File: src/rtl/l1_cache_pkg.sv
// rtl/l1_cache_pkg.sv - shared types, size codes and field-width helper for the L1 data cache
package l1_cache_pkg;

  typedef enum logic [1:0] {IDLE, WRITEBACK, REFILL} cache_state_t;

  localparam logic [1:0] SZ_BYTE = 2'b00;
  localparam logic [1:0] SZ_HALF = 2'b01;
  localparam logic [1:0] SZ_WORD = 2'b10;

  // Tag width once the byte offset and set index are removed from the address.
  function automatic int tag_width(input int addr_w, input int setnum);
    return addr_w - 2 - $clog2(setnum);
  endfunction

endpackage

File: src/rtl/cache_lru.sv
// rtl/cache_lru.sv - per-set age ordering; reports the oldest way of the indexed set
module cache_lru #(
  parameter int SETNUM = 8,
  parameter int WAYS   = 2,
  parameter int IDX_W  = 3,
  parameter int WAY_W  = 1
) (
  input  logic             clk,
  input  logic             rst,
  input  logic [IDX_W-1:0] index,
  input  logic             touch,
  input  logic [WAY_W-1:0] touched_way,
  output logic [WAY_W-1:0] victim_way
);

  generate
    if (WAYS == 1) begin : g_single
      assign victim_way = '0;
    end else begin : g_multi
      logic [WAY_W-1:0] age_q [SETNUM][WAYS];
      logic [WAY_W-1:0] old_age;

      assign old_age = age_q[index][touched_way];

      // Ages stay a permutation of 0..WAYS-1, so exactly one way is oldest.
      always_ff @(posedge clk or posedge rst) begin
        if (rst) begin
          for (int s = 0; s < SETNUM; s++)
            for (int w = 0; w < WAYS; w++)
              age_q[s][w] <= WAY_W'(w);
        end else if (touch) begin
          for (int w = 0; w < WAYS; w++) begin
            if (WAY_W'(w) == touched_way)
              age_q[index][w] <= '0;
            else if (age_q[index][w] < old_age)
              age_q[index][w] <= age_q[index][w] + 1'b1;
          end
        end
      end

      always_comb begin
        victim_way = '0;
        for (int w = 0; w < WAYS; w++)
          if (age_q[index][w] == WAY_W'(WAYS - 1))
            victim_way = WAY_W'(w);
      end
    end
  endgenerate

endmodule

File: src/rtl/l1_dcache_wb.sv
// rtl/l1_dcache_wb.sv - write-back, write-allocate set-associative L1 data cache, one word per line
module l1_dcache_wb
  import l1_cache_pkg::*;
#(
  parameter int SETNUM = 8,
  parameter int WAYS   = 2,
  parameter int ADDR_W = 32,
  parameter int DATA_W = 32
) (
  input  logic              clk,
  input  logic              rst,
  input  logic              load,
  input  logic              store,
  input  logic [1:0]        size,
  input  logic              unsigned_ld,
  input  logic [ADDR_W-1:0] addr,
  input  logic [DATA_W-1:0] wdata,
  output logic [DATA_W-1:0] rdata,
  output logic              stall,
  output logic              mem_req,
  output logic              mem_we,
  output logic [ADDR_W-1:0] mem_addr,
  output logic [DATA_W-1:0] mem_wdata,
  input  logic [DATA_W-1:0] mem_rdata,
  input  logic              mem_ack
);

  localparam int IDX_W = $clog2(SETNUM);
  localparam int TAG_W = tag_width(ADDR_W, SETNUM);
  localparam int WAY_W = (WAYS > 1) ? $clog2(WAYS) : 1;

  logic [WAYS-1:0]   valid_q [SETNUM];
  logic [WAYS-1:0]   dirty_q [SETNUM];
  logic [TAG_W-1:0]  tag_q   [SETNUM][WAYS];
  logic [DATA_W-1:0] data_q  [SETNUM][WAYS];

  cache_state_t      state;
  logic [WAY_W-1:0]  vic_q;
  logic [WAY_W-1:0]  hit_way, victim, lru_victim;
  logic              hit, req;
  logic [IDX_W-1:0]  index;
  logic [TAG_W-1:0]  req_tag;

  assign index   = addr[IDX_W+1:2];
  assign req_tag = addr[ADDR_W-1:IDX_W+2];
  assign req     = load | store;

  function automatic logic [DATA_W-1:0] load_extract(input logic [DATA_W-1:0] w,
      input logic [1:0] sz, input logic [1:0] off, input logic uns);
    logic [7:0]        b;
    logic [15:0]       h;
    logic [DATA_W-1:0] r;
    b = w[{off, 3'b000} +: 8];
    h = w[{off[1], 4'b0000} +: 16];
    case (sz)
      SZ_BYTE: r = uns ? {{(DATA_W-8){1'b0}}, b} : {{(DATA_W-8){b[7]}}, b};
      SZ_HALF: r = uns ? {{(DATA_W-16){1'b0}}, h} : {{(DATA_W-16){h[15]}}, h};
      default: r = w;
    endcase
    return r;
  endfunction

  function automatic logic [DATA_W-1:0] store_merge(input logic [DATA_W-1:0] old,
      input logic [DATA_W-1:0] wd, input logic [1:0] sz, input logic [1:0] off);
    logic [DATA_W-1:0] r;
    r = old;
    case (sz)
      SZ_BYTE: r[{off, 3'b000} +: 8] = wd[7:0];
      SZ_HALF: r[{off[1], 4'b0000} +: 16] = wd[15:0];
      default: r = wd;
    endcase
    return r;
  endfunction

  always_comb begin
    hit     = 1'b0;
    hit_way = '0;
    for (int w = 0; w < WAYS; w++)
      if (valid_q[index][w] && tag_q[index][w] == req_tag) begin
        hit     = 1'b1;
        hit_way = WAY_W'(w);
      end
  end

  // Lowest-index invalid way wins over the LRU choice.
  always_comb begin
    victim = lru_victim;
    for (int w = WAYS - 1; w >= 0; w--)
      if (!valid_q[index][w])
        victim = WAY_W'(w);
  end

  cache_lru #(.SETNUM(SETNUM), .WAYS(WAYS), .IDX_W(IDX_W), .WAY_W(WAY_W)) u_lru (
    .clk         (clk),
    .rst         (rst),
    .index       (index),
    .touch       (state == IDLE && req && hit),
    .touched_way (hit_way),
    .victim_way  (lru_victim)
  );

  assign stall = ~rst & ((state != IDLE) | (req & ~hit));
  assign rdata = (!rst && state == IDLE && load && !store && hit)
               ? load_extract(data_q[index][hit_way], size, addr[1:0], unsigned_ld) : '0;

  always_ff @(posedge clk or posedge rst) begin
    if (rst) begin
      state     <= IDLE;
      vic_q     <= '0;
      mem_req   <= 1'b0;
      mem_we    <= 1'b0;
      mem_addr  <= '0;
      mem_wdata <= '0;
      for (int s = 0; s < SETNUM; s++) begin
        valid_q[s] <= '0;
        dirty_q[s] <= '0;
      end
    end else begin
      case (state)
        IDLE: if (req) begin
          if (hit) begin
            if (store) dirty_q[index][hit_way] <= 1'b1;
          end else begin
            vic_q   <= victim;
            mem_req <= 1'b1;
            if (valid_q[index][victim] && dirty_q[index][victim]) begin
              state     <= WRITEBACK;
              mem_we    <= 1'b1;
              mem_addr  <= {tag_q[index][victim], index, 2'b00};
              mem_wdata <= data_q[index][victim];
            end else begin
              state    <= REFILL;
              mem_we   <= 1'b0;
              mem_addr <= {addr[ADDR_W-1:2], 2'b00};
            end
          end
        end
        WRITEBACK: if (mem_ack) begin
          dirty_q[index][vic_q] <= 1'b0;
          state    <= REFILL;
          mem_we   <= 1'b0;
          mem_addr <= {addr[ADDR_W-1:2], 2'b00};
        end
        REFILL: if (mem_ack) begin
          valid_q[index][vic_q] <= 1'b1;
          dirty_q[index][vic_q] <= 1'b0;
          state   <= IDLE;
          mem_req <= 1'b0;
        end
        default: state <= IDLE;
      endcase
    end
  end

  // Line storage needs no reset; valid bits gate every use of it.
  always_ff @(posedge clk) begin
    if (state == IDLE && store && hit)
      data_q[index][hit_way] <= store_merge(data_q[index][hit_way], wdata, size, addr[1:0]);
    if (state == REFILL && mem_ack) begin
      data_q[index][vic_q] <= mem_rdata;
      tag_q[index][vic_q]  <= req_tag;
    end
  end

endmodule

File: config.mk
export PLATFORM = ihp-sg13g2
export DESIGN_NAME = l1_dcache_wb
export DESIGN_NICKNAME = d
export VERILOG_FILES = /design/src/rtl/l1_cache_pkg.sv /design/src/rtl/cache_lru.sv /design/src/rtl/l1_dcache_wb.sv
export SDC_FILE = /design/constraint.sdc
export NUM_CORES = 1
export LEC_CHECK = 0
export BUFFER_PORTS_ARGS = -buffer_cell sg13g2_buf_2
export CAP_MARGIN = 0
export CORE_MARGIN = 25
export CORE_UTILIZATION = 50
export DETAILED_ROUTE_END_ITERATION = 16
export PLACE_DENSITY = 0.67
export SLEW_MARGIN = 25
export SYNTH_ARGS = -nofsm -noshare
export SYNTH_HDL_FRONTEND = slang
export SYNTH_SLANG_ARGS = --single-unit
File: constraint.sdc
create_clock -name clk -period 3.3 [get_ports clk]
set_input_delay 0.33 -clock clk [delete_from_list [all_inputs] [get_ports clk]]
set_output_delay 0.33 -clock clk [all_outputs]
set_load 0.01 [all_outputs]
==> impl_table.tex, run 1 <==
\begin{tabular}{lr}
\hline
Metric & Value \\
\hline
\multicolumn{2}{l}{\textbf{Clock tree}} \\
Deepest clock path buffer count & 4 \\
Source-to-sink clock delay at the later pin of the worst-skew pair & between 0.4 and 0.5 ns \\
Clock sink total & 1059 \\
Clock-pin slew reported for the worst setup and hold paths after clock tree synthesis & around 0.03 ns \\
H-tree depth reported by CTS & 5 \\
Num CTS Buffers & around 180 \\
TritonCTS clock tree & done \\
Root buffer selected by CTS & sg13g2\_buf\_16 \\
Quantity of hold-fixing buffers added after cts & 0 \\
\multicolumn{2}{l}{\textbf{Die}} \\
Number of well-tap cells placed & 0 \\
Chip width & 495 µm \\
Core Rows & 117 \\
Area inside the core boundary & 0.197 mm² \\
Vertical die dimension & around 500 µm \\
Total Die Area & between 0.2 and 0.25 mm² \\
Count of pins on the block boundary & 203 \\
Initial core utilization & 0.504 \\
\multicolumn{2}{l}{\textbf{Finish}} \\
Final cell count without fillers & 6590 \\
Count of filler cells inserted in the layout & 9406 \\
Share of post-route cells with drive strength above 1 & 0.131 \\
Area delta synth->final & 22.9\% \\
Count of nets after finishing & around 6700 \\
Diode insertion count for antenna repair & 0 \\
\multicolumn{2}{l}{\textbf{Setup path}} \\
CP Cell Sequence & buf\_4, buf\_4, and2\_2, buf\_8, a221oi\_1, o21ai\_1, xnor2\_1, buf\_2, and4\_1, nand4\_1, buf\_4, or2\_2, buf\_1, buf\_2, buf\_1, nand2b\_1, o21ai\_1, o21ai\_1, buf\_2 \\
Max stage delay cell, worst path & sg13g2\_nand4\_1 \\
Setup Crit Path Kind & in -> out \\
Kind of end point of the critical path & output pin \\
Maximum fanout count along the critical path & 8 \\
CP peak stage delay & 0.29 ns \\
Worst path arrival time & roughly 3.1 ns \\
Critical path launch point type & input pin \\
Startpoint of the worst register-to-register path & tag\_q[1][10]\$\_DFFE\_PP\_ \\
Launch point of the critical path & addr[3] \\
Required time at the endpoint of the critical path & 2.97 ns \\
Cell class contributing the biggest share of worst-path delay & buffers and inverters \\
Number of buffer and inverter stages on the critical path & 9 \\
\multicolumn{2}{l}{\textbf{Pwr}} \\
Total power divided by cell area & 389 mW/mm² \\
Total net switching power & approximately 10000 µW \\
Switching part of the total & 0.211 \\
Sequential Power Share & 0.552 \\
Total internal power & between 30000 and 40000 µW \\
Highest ir drop seen on vdd & roughly 14 mV \\
Leakage power summed over all cells & 5.63 µW \\
Clk network pwr share & 0.262 \\
Fraction of power consumed by combinational cells & 0.186 \\
\multicolumn{2}{l}{\textbf{Place}} \\
Half-perimeter wire length of the detailed placement result & 199000 µm \\
Final estimated routing congestion in global placement & 0.576 \\
Placed instance count & about 6400 \\
Pre-CTS worst setup slack & -0.798 ns \\
Buffers added on ports & 200 \\
\multicolumn{2}{l}{\textbf{Yosys}} \\
Post-synthesis cell type count & 39 \\
Ys Warns & 1 \\
Post-synthesis sequential area ratio & 0.523 \\
Synthesized flop and latch total & about 1100 \\
Cells after Synth & just under 5000 \\
Post-synthesis cell area & between 0.09 and 0.1 mm² \\
Synthesized area per cell & 20.6 µm² \\
\multicolumn{2}{l}{\textbf{Timing}} \\
Shortest period the worst path allows & 3.40 ns \\
Max Clk Rate & 294 MHz \\
Final hold violation count & 0 \\
Final number of setup-violating endpoints & 28 \\
Setup repair after global routing missed its margin & yes \\
Setup slack of the critical path after layout & -0.0965 ns \\
Slew at the pin closest to its max-slew limit & 1.16 ns \\
Max-fanout violation count & 1 \\
Slew Limit Fails & 0 \\
Clock tree skew after final layout & 0.0176 ns \\
Tcrit/Tclk final & 1.03 \\
Max-Slew Margin vs Limit & 0.539 \\
Summed negative setup slack over all endpoints & -0.860 ns \\
\multicolumn{2}{l}{\textbf{Min path}} \\
Hold wc startpoint & mem\_ack \\
Type of the most critical hold path & in -> reg \\
\multicolumn{2}{l}{\textbf{Detailed routing}} \\
Routed via count & 42862 \\
Post-route ant nets & 0 \\
DRC & 0 \\
Violation count after the first detailed-route iteration & 2960 \\
Total routed wirelength & between 200000 and 300000 µm \\
Average wire per standard cell & 39.1 µm \\
Average vias per placed instance & between 6 and 7 \\
Pre-antenna DRT Iters & 5 \\
\multicolumn{2}{l}{\textbf{GRT}} \\
Largest net degree at the start of global routing & 17 \\
Global-route usage over all layers & 0.133 \\
Number of global-route vias before repair & 43558 \\
Gr ovfl total & 0 \\
Antenna violations before repair & 1 \\
Wire length of the first global-routing pass & between 300000 and 400000 µm \\
\multicolumn{2}{l}{\textbf{Status}} \\
Violated checks & max-fanout violations, negative setup slack \\
Outcome & finished, violations left \\
\multicolumn{2}{l}{\textbf{Flow run}} \\
Count of max-cap constraint violations & 0 \\
\hline
\end{tabular}
-- timing repair --
item | CTS | global route
endpoints found under the setup margin | 248 | 38
gates resized for setup | 70 | 31
setup buffers | 30 | 13
pin swaps | 18 | 21
-- layout make-up --
type	instances	area (µm²)	share of cell area
tie	946	6870	0.0563
multi-input combinational	3097	40500	0.332
sequential	1059	51900	0.426
clock buffer	188	8530	0.0699
timing repair buffer	1219	13700	0.112
inverter	81	452	0.00371
-- kinds of logic after synthesis --
logic type                after synthesis  synth area share
other                                   2          0.000146
muxes                                1120             0.216
xor gates and xnor gates               37           0.00541
and+or+nand+nor                       986            0.0857
buffers and inverters                 655            0.0697
DFF                                  1059             0.523
AOI/OAI and AO/OA                     954            0.0999
-- worst paths after layout --
check | end | slack [ns] | cells past startpoint
max | rdata[17] | -0.1 | 19
min | state[0]$_DFFE_PP0P_ | 0.12 | 2
max reg2reg | data_q[2][15]$_DFFE_PP_ | 0.18 | 17
min reg2reg | data_q[6][30]$_DFFE_PP_ | 0.28 | 2
max in group asynchronous | valid_q[5]$_DFFE_PP0P_ | 1.63 | 7
min in group asynchronous | dirty_q[0]$_DFFE_PP0P_ | 0.67 | 3
-- per-stage QoR --
step	power [µW]	util	cell area, µm²	hold WS (ns)
after floorplan	31300	-	106000	0.259
after global placement	34400	0.571	112000	0.269
after detailed placement	34700	0.571	112000	0.276
after CTS	47200	0.618	122000	0.0234
after global routing	48800	0.620	122000	0.0441
final	47400	0.620	122000	0.117
-- cell usage after synthesis, drive strengths merged --
cell type     n  share of area
a21o         43         0.0055
buf         574          0.065
mux2       1063           0.19
nand2b       83         0.0076
nor3         32         0.0029
nor4         13         0.0020
a221oi      106          0.016
nor2b        42         0.0039
nand3        81         0.0074
xor2         17         0.0025
and4          8         0.0012
or2          34         0.0031
or4           2        0.00029
mux4         57          0.022
or3           9         0.0012
and2         96         0.0088
nand3b       53         0.0068
nor2        190          0.014
dfrbpq     1059           0.52
o21ai       365          0.033
a22oi       289          0.032
tiehi         1       0.000073
and3          6        0.00077
nand4        28         0.0031
inv          81         0.0045
tielo         1       0.000073
a21oi       151          0.014
nand2       309          0.023
xnor2        20         0.0029
-- state kept, by name, indices dropped and copies added, names as in the netlist --
register and flops:
mem_wdata 32, state 2, vic_q 1, u_lru.g_multi.age_q 16
data_q 512, valid_q 16, mem_addr 30, dirty_q 16
mem_we 1, tag_q 432, mem_req 1
-- cell usage in the layout (no fill, tap or decap), types with 103 or more instances in the layout --
| cell type | n |
|---|---|
| sg13g2_a21oi_1 | 141 |
| sg13g2_a221oi_1 | 106 |
| sg13g2_a22oi_1 | 289 |
| sg13g2_buf_1 | 590 |
| sg13g2_buf_16 | 203 |
| sg13g2_buf_2 | 334 |
| sg13g2_buf_4 | 103 |
| sg13g2_buf_8 | 177 |
| sg13g2_dfrbpq_1 | 1058 |
| sg13g2_mux2_1 | 1060 |
| sg13g2_nand2_1 | 307 |
| sg13g2_nor2_1 | 178 |
| sg13g2_o21ai_1 | 365 |
| sg13g2_tiehi | 944 |
-- routing by layer --
metal   wire length, µm  vias to the layer above  GRT usage  part of all wire
Metal1                -                    20713          -                 -
Metal2           120000                    20413      0.299              0.47
Metal3           121000                     1667      0.227              0.47
Metal4            15600                       69     0.0103             0.060
Metal5             1240                        -    0.00162            0.0048
-- power groups by stage --
stage	clock [µW]	combinational, µW	sequential [µW]
2_1_floorplan	0	5750	25600
3_3_place_gp	0	8320	26100
3_5_place_dp	0	8480	26300
4_1_cts	12400	8660	26100
5_1_grt	12800	9500	26500
6_report	12400	8820	26200
No activity file was read; power rests on OpenSTA's default activity.
==> inputs of run 2 (changes only) <==
--- a/config.mk
+++ b/config.mk
@@ -8,9 +8,9 @@
 export BUFFER_PORTS_ARGS = -buffer_cell sg13g2_buf_2
 export CAP_MARGIN = 0
 export CORE_MARGIN = 25
-export CORE_UTILIZATION = 50
+export CORE_UTILIZATION = 61
 export DETAILED_ROUTE_END_ITERATION = 16
-export PLACE_DENSITY = 0.67
+export PLACE_DENSITY = 0.8
 export SLEW_MARGIN = 25
 export SYNTH_ARGS = -nofsm -noshare
 export SYNTH_HDL_FRONTEND = slang
==> run 2 against run 1 <==
Against the previous run:
- the run ends with max-fanout violations unresolved
- utilization grew 13 points
- final area shrank 1.2%
- clock power barely moved
- combinational power fell by 1%
- worst setup slack better by 0.16 ns
- highest routed layer unchanged
- largest cell class unchanged
- register-to-register slack improved by 0.02 ns
- maximum frequency up 5.0%
- critical endpoint is now rdata[1]
==> impl_table.tex, run 2 (same netlist as run 1, synthesis figures left out) <==
\begin{tabular}{lr}
\hline
Metric & Value \\
\hline
\multicolumn{2}{l}{\textbf{Status}} \\
Violated checks & max-fanout violations \\
Outcome & finished, violations left \\
\multicolumn{2}{l}{\textbf{Timing}} \\
Max-Slew Margin vs Limit & 0.606 \\
Shortest period the worst path allows & 3.23 ns \\
Final number of setup-violating endpoints & 0 \\
Slew Limit Fails & 0 \\
Slew at the pin closest to its max-slew limit & 0.989 ns \\
Max Clk Rate & 309 MHz \\
Max-fanout violation count & 1 \\
Tcrit/Tclk final & 0.980 \\
Final hold violation count & 0 \\
Clock tree skew after final layout & 0.0230 ns \\
Setup slack of the critical path after layout & 0.0658 ns \\
\multicolumn{2}{l}{\textbf{Finish}} \\
Flip-flop count of the largest register after layout & approximately 500 \\
Diode insertion count for antenna repair & 0 \\
Final standard cell area without fillers & 0.121 mm² \\
Share of the core filled with cells & 0.747 \\
Share of post-route cells with drive strength above 1 & 0.126 \\
Commonest cells after routing, fill and taps aside & sg13g2\_mux2\_1, sg13g2\_dfrbpq\_1, sg13g2\_tiehi \\
Most common library cell in the layout ignoring fill and taps & sg13g2\_mux2\_1 \\
Largest Register & data\_q \\
Count of filler cells inserted in the layout & 6157 \\
Largest registers in the final layout & data\_q x512, tag\_q x432, mem\_wdata x32 \\
Count of nets after finishing & 6625 \\
Area delta synth->final & 21.5\% \\
\multicolumn{2}{l}{\textbf{Place}} \\
Total placed instance area & 0.111 mm² \\
Final estimated routing congestion in global placement & between 0.6 and 0.7 \\
Buffers added on ports & 200 \\
Half-perimeter wire length of the detailed placement result & 197000 µm \\
Pre-CTS worst setup slack & -0.503 ns \\
\multicolumn{2}{l}{\textbf{GRT}} \\
Gr ovfl total & 0 \\
Wire length of the first global-routing pass & 370000 µm \\
Antenna violations before repair & 0 \\
Largest net degree at the start of global routing & 17 \\
Number of global-route vias before repair & 43920 \\
Global-route usage over all layers & 0.160 \\
\multicolumn{2}{l}{\textbf{Pwr}} \\
Total internal power & roughly 37000 µW \\
Total power divided by cell area & 394 mW/mm² \\
Clk network pwr share & 0.261 \\
Leakage power summed over all cells & 3.58 µW \\
Overall power consumption & between 40000 and 50000 µW \\
Highest ir drop seen on vdd & 8.18 mV \\
Fraction of power consumed by combinational cells & 0.184 \\
Total net switching power & 10300 µW \\
Switching part of the total & 0.217 \\
Sequential Power Share & 0.555 \\
\multicolumn{2}{l}{\textbf{Clock tree}} \\
TritonCTS clock tree & done \\
H-tree depth reported by CTS & 5 \\
Deepest clock path buffer count & 4 \\
Clock-pin slew reported for the worst setup and hold paths after clock tree synthesis & 0.02 ns \\
Num CTS Buffers & 182 \\
Root buffer selected by CTS & sg13g2\_buf\_16 \\
Clock sink total & 1059 \\
Source-to-sink clock delay at the later pin of the worst-skew pair & 0.43 ns \\
\multicolumn{2}{l}{\textbf{Setup path}} \\
Cell class contributing the biggest share of worst-path delay & buffers and inverters \\
Maximum fanout count along the critical path & 8 \\
Kind of end point of the critical path & output pin \\
Max stage delay cell, worst path & sg13g2\_mux4\_1 \\
CP peak stage delay & 0.25 ns \\
Worst path arrival time & 2.90 ns \\
Setup Crit Path Kind & in -> out \\
Required time at the endpoint of the critical path & 2.97 ns \\
Critical path launch point type & input pin \\
CP Cell Sequence & buf\_4, buf\_8, buf\_8, buf\_8, mux4\_1, mux2\_1, xor2\_1, buf\_4, a21o\_1, nor4\_2, nand4\_1, buf\_4, or2\_2, buf\_8, mux2\_1, a22oi\_1, nor2\_2, buf\_2, buf\_2 \\
Crit path top cell by count & sg13g2\_buf\_8 \\
Number of buffer and inverter stages on the critical path & 9 \\
\multicolumn{2}{l}{\textbf{Detailed routing}} \\
Average vias per placed instance & 6.83 \\
Violation count after the first detailed-route iteration & 4180 \\
Pre-antenna DRT Iters & 6 \\
Post-route ant nets & 0 \\
Total routed wirelength & approximately 260000 µm \\
Average wire per standard cell & 39.9 µm \\
DRC & 0 \\
Routed via count & around 45000 \\
\multicolumn{2}{l}{\textbf{Die}} \\
Core Rows & 106 \\
Number of well-tap cells placed & 0 \\
Initial core utilization & 0.615 \\
Count of pins on the block boundary & 203 \\
Chip width & around 450 µm \\
Total Die Area & about 0.2 mm² \\
Area inside the core boundary & 0.161 mm² \\
Vertical die dimension & 453 µm \\
\multicolumn{2}{l}{\textbf{Flow run}} \\
Count of max-cap constraint violations & 0 \\
\multicolumn{2}{l}{\textbf{Min path}} \\
Type of the most critical hold path & in -> reg \\
\hline
\end{tabular}
-- run 2: cell types whose count changed in the layout (fill, tap and decap cells not counted), sizes merged --
cell,delta
buf,-65
-- run 2: power groups by stage --
stage          clock network [µW]  registers [µW]  logic (µW)
5_1_grt                     12800           26700        9280
4_1_cts                     12300           26300        8430
6_report                    12400           26400        8720
3_5_place_dp                    0           26400        8240
3_3_place_gp                    0           26200        8000
2_1_floorplan                   0           25600        5750
-- run 2: layer usage --
layer | track usage | up-vias | routed length (µm)
Metal5 | 0.00313 | - | 2200
Metal4 | 0.0225 | 147 | 23500
Metal3 | 0.257 | 2724 | 115000
Metal2 | 0.368 | 21107 | 120000
Metal1 | - | 20571 | -
-- run 2: final timing paths --
| check | start | to | slack [ns] | cells after the start |
|---|---|---|---|---|
| worst max-delay path | addr[3] | rdata[1] | 0.07 | 19 |
| max in group asynchronous | rst | mem_addr[6]$_DFFE_PP0P_ | 1.75 | 7 |
| worst min-delay path | mem_ack | state[0]$_DFFE_PP0P_ | 0.13 | 2 |
| min in group asynchronous | rst | mem_addr[18]$_DFFE_PP0P_ | 0.57 | 3 |
| worst max register to register | tag_q[3][43]$_DFFE_PP_ | data_q[7][53]$_DFFE_PP_ | 0.20 | 14 |
| worst min register to register | data_q[6][17]$_DFFE_PP_ | data_q[6][17]$_DFFE_PP_ | 0.28 | 2 |
-- run 2: final cells by class --
cell class | instances | area (µm²) | share of cell area
repair buffers | 1154 | 12300 | 0.102
multi-input cells | 3097 | 40500 | 0.336
tie cells | 946 | 6870 | 0.0570
flip-flops and latches | 1059 | 51900 | 0.430
inverters | 81 | 446 | 0.00370
clock buffers | 188 | 8530 | 0.0708
-- run 2: stage by stage --
step | hold WS, ns | std cells | TNS, ns
6_report | 0.133 | 6525 | 0
5_1_grt | 0.0684 | 6525 | -0.0422
4_1_cts | 0.0813 | 6499 | 0
3_5_place_dp | 0.275 | 6305 | -119.24
3_3_place_gp | 0.269 | 6302 | -46.41
2_1_floorplan | 0.259 | 5757 | 0
-- run 2: repair_timing --
action | in CTS | in global routing
hold buffers | 0 | 0
setup endpoints to repair | 41 | 40
setup buffers | 6 | 27
pin swaps | 7 | 43
resized for setup | 18 | 54
-- run 2: worst register-to-register path: stages (launching register included) --
cell,delay (ns)
sg13g2_dfrbpq_1,0.18
sg13g2_mux2_1,0.12
sg13g2_mux4_1,0.21
sg13g2_a21oi_1,0.13
sg13g2_xor2_1,0.14
sg13g2_buf_4,0.14
sg13g2_nand4_1,0.23
sg13g2_or4_1,0.27
sg13g2_buf_1,0.09
sg13g2_nor4_2,0.22
sg13g2_a21oi_2,0.19
sg13g2_nor2_2,0.38
sg13g2_buf_8,0.19
sg13g2_buf_1,0.28
sg13g2_mux2_1,0.23
==> inputs of run 3 (changes only) <==
--- a/config.mk
+++ b/config.mk
@@ -8,9 +8,9 @@
 export BUFFER_PORTS_ARGS = -buffer_cell sg13g2_buf_2
 export CAP_MARGIN = 0
 export CORE_MARGIN = 25
-export CORE_UTILIZATION = 61
+export CORE_UTILIZATION = 60
 export DETAILED_ROUTE_END_ITERATION = 16
-export PLACE_DENSITY = 0.8
+export PLACE_DENSITY = 0.79
 export SLEW_MARGIN = 25
 export SYNTH_ARGS = -nofsm -noshare
 export SYNTH_HDL_FRONTEND = slang
==> run 3 against run 2 <==
Against the previous run:
- the flow finishes with violations (max-fanout violations, negative setup slack)
- final area shrank 0.15%
- sequential share of layout area grew 0.068 points
- die area grew 1.5%
- critical path depth grew 2
- flip-flop and latch count is the same
- cell count shrank 0.31%
- power shrank 0.16%
- maximum frequency shrank 3.9%
- critical endpoint is now rdata[29]
- highest routed layer unchanged
==> impl_table.tex, run 3 (same netlist as run 1, synthesis figures left out) <==
\begin{tabular}{lr}
\hline
Metric & Value \\
\hline
\multicolumn{2}{l}{\textbf{Finish}} \\
Diode insertion count for antenna repair & 0 \\
Count of nets after finishing & approximately 6600 \\
Largest Register & data\_q \\
Commonest cells after routing, fill and taps aside & sg13g2\_mux2\_1, sg13g2\_dfrbpq\_1, sg13g2\_tiehi \\
Share of post-route cells with drive strength above 1 & 0.126 \\
Flip-flop count of the largest register after layout & 512 \\
Most common library cell in the layout ignoring fill and taps & sg13g2\_mux2\_1 \\
Final standard cell area without fillers & $\sim$0.12 mm² \\
Sequential cell area in the final layout & 0.0519 mm² \\
Count of filler cells inserted in the layout & 6506 \\
Total area of multi-input combinational cells & roughly 0.041 mm² \\
Area delta synth->final & 21.3\% \\
Largest registers in the final layout & data\_q x512, tag\_q x432, mem\_wdata x32 \\
Share of the core filled with cells & 0.733 \\
Final cell count without fillers & $\sim$6500 \\
\multicolumn{2}{l}{\textbf{Clock tree}} \\
H-tree depth reported by CTS & 5 \\
Quantity of hold-fixing buffers added after cts & 0 \\
Num CTS Buffers & between 150 and 200 \\
Root buffer selected by CTS & sg13g2\_buf\_16 \\
Source-to-sink clock delay at the later pin of the worst-skew pair & 0.42 ns \\
TritonCTS clock tree & done \\
Clock-pin slew reported for the worst setup and hold paths after clock tree synthesis & roughly 0.020 ns \\
Clock sink total & 1059 \\
Deepest clock path buffer count & 4 \\
\multicolumn{2}{l}{\textbf{Detailed routing}} \\
Pre-antenna DRT Iters & 5 \\
Average vias per placed instance & 6.81 \\
Routed via count & roughly 44000 \\
Detail Route Metal4 WL & 22000 µm \\
DRC & 0 \\
Post-route ant nets & 0 \\
Violation count after the first detailed-route iteration & 4198 \\
Metal2 Wirelength & 118000 µm \\
Average wire per standard cell & 39.7 µm \\
Total routed wirelength & roughly 260000 µm \\
Routed length on Metal3 & approximately 120000 µm \\
Highest routing layer actually used & Metal5 \\
\multicolumn{2}{l}{\textbf{Setup path}} \\
Kind of end point of the critical path & output pin \\
Flop-to-flop setup slack & 0.41 ns \\
Required time at the endpoint of the critical path & 2.97 ns \\
Max stage delay cell, worst path & sg13g2\_nand4\_1 \\
Setup Crit Path Kind & in -> out \\
Maximum fanout count along the critical path & 8 \\
Crit path top cell by count & sg13g2\_buf\_8 \\
CP peak stage delay & 0.24 ns \\
CP Cell Sequence & buf\_2, buf\_8, buf\_2, nor2\_2, buf\_1, buf\_4, a22oi\_1, nand4\_1, xnor2\_1, and4\_1, nand4\_1, buf\_4, or2\_1, buf\_8, buf\_16, mux4\_1, nand3\_1, buf\_8, buf\_8, o21ai\_1, buf\_2 \\
Worst path arrival time & 3.04 ns \\
Critical path launch point type & input pin \\
\multicolumn{2}{l}{\textbf{Timing}} \\
Slew Limit Fails & 0 \\
Final number of setup-violating endpoints & 30 \\
Max-Slew Margin vs Limit & 0.661 \\
Shortest period the worst path allows & 3.37 ns \\
Clock tree skew after final layout & 0.0214 ns \\
Tcrit/Tclk final & 1.02 \\
Summed negative setup slack over all endpoints & -1.18 ns \\
Max Clk Rate & about 300 MHz \\
Max-fanout violation count & 1 \\
Slew at the pin closest to its max-slew limit & 0.851 ns \\
Final hold violation count & 0 \\
Setup slack of the critical path after layout & -0.0660 ns \\
Setup repair after global routing missed its margin & yes \\
\multicolumn{2}{l}{\textbf{Pwr}} \\
Overall power consumption & around 47000 µW \\
Total power divided by cell area & 394 mW/mm² \\
Highest ir drop seen on vdd & 7.12 mV \\
Leakage power summed over all cells & 3.74 µW \\
\multicolumn{2}{l}{\textbf{Die}} \\
Count of pins on the block boundary & 203 \\
Chip width & 457 µm \\
Core Rows & 107 \\
Area inside the core boundary & about 0.16 mm² \\
Vertical die dimension & 457 µm \\
Number of well-tap cells placed & 0 \\
Total Die Area & 0.209 mm² \\
Initial core utilization & 0.604 \\
\multicolumn{2}{l}{\textbf{Status}} \\
Violated checks & max-fanout violations, negative setup slack \\
Outcome & finished, violations left \\
\multicolumn{2}{l}{\textbf{GRT}} \\
Wire length of the first global-routing pass & 367000 µm \\
Gr ovfl total & 0 \\
Antenna violations before repair & 0 \\
Largest net degree at the start of global routing & 17 \\
Number of global-route vias before repair & 43705 \\
Global-route usage over all layers & 0.155 \\
\multicolumn{2}{l}{\textbf{Place}} \\
Placed instance count & 6249 \\
Buffers added on ports & 200 \\
Total placed instance area & 0.111 mm² \\
Half-perimeter wire length of the detailed placement result & 194000 µm \\
Final estimated routing congestion in global placement & 0.595 \\
\multicolumn{2}{l}{\textbf{Min path}} \\
Type of the most critical hold path & in -> reg \\
\multicolumn{2}{l}{\textbf{Flow run}} \\
Count of max-cap constraint violations & 0 \\
\hline
\end{tabular}
==> run 3: cell types whose count changed in the layout (fill, tap and decap cells not counted), moves of 3 or more <==
cell            previous run  this run
sg13g2_and2_2              1         4
sg13g2_nand2_1           308       305
sg13g2_a21oi_1           146       140
sg13g2_buf_2             352       340
sg13g2_buf_1             553       559
sg13g2_nand2_2             1         4
sg13g2_mux2_1           1063      1060
sg13g2_buf_4              95        85
sg13g2_and2_1             95        92
sg13g2_a21oi_2             5        11
sg13g2_mux2_2              0         3
sg13g2_buf_8             150       144
==> run 3: cell type report <==
class | count | area share
Timing Repair Buffer | 1134 | 0.100
Clock buffer | 188 | 0.0709
Sequential cell | 1059 | 0.431
Tie cell | 946 | 0.0571
Inverter | 81 | 0.00369
Multi-Input combinational cell | 3097 | 0.337
==> run 3: path summary, 6_finish.rpt <==
kind,from,endpoint,cells past startpoint
min,addr[11],tag_q[6][6]$_DFFE_PP_,2
min reg2reg,data_q[3][21]$_DFFE_PP_,data_q[3][21]$_DFFE_PP_,2
max reg2reg,tag_q[7][21]$_DFFE_PP_,data_q[3][47]$_DFFE_PP_,17
max in group asynchronous,rst,dirty_q[11]$_DFFE_PP0P_,6
min in group asynchronous,rst,mem_addr[12]$_DFFE_PP0P_,2
max,addr[3],rdata[29],21
==> run 3: per-stage QoR <==
| step | hold slack, ns | setup slack (ns) |
|---|---|---|
| 3_3_place_gp | 0.271 | -0.509 |
| 3_5_place_dp | 0.274 | -0.555 |
| 4_1_cts | 0.0888 | 0.00000711 |
| 2_1_floorplan | 0.259 | 0.158 |
| 6_report | 0.167 | -0.0660 |
| 5_1_grt | 0.0854 | -0.151 |
==> run 3: worst max-delay path: cells and delay by family <==
family	cells	cell delay, ns
AO/OA/AOI/OAI	2	0.18
XOR/XNOR	1	0.21
buffers and inverters	11	1.18
multiplexers	1	0.11
AND/OR/NAND/NOR	6	1.02
==> run 3: per-layer routing <==
layer,track usage,up-vias
Metal1,-,20494
Metal2,0.359,21042
Metal3,0.255,2642
Metal4,0.0157,99
Metal5,0.000761,-
==> run 3: power by group <==
group / internal [µW] / switching, µW / total [µW]
logic: 4550 / 4190 / 8740
registers: 24400 / 1910 / 26300
clock network: 8290 / 4110 / 12400
total: 37200 / 10200 / 47400
==> run 3: what timing repair did <==
action,in CTS,in global routing
setup buffers,31,39
pin swaps,18,47
gates resized for setup,39,83
endpoints found under the setup margin,33,33
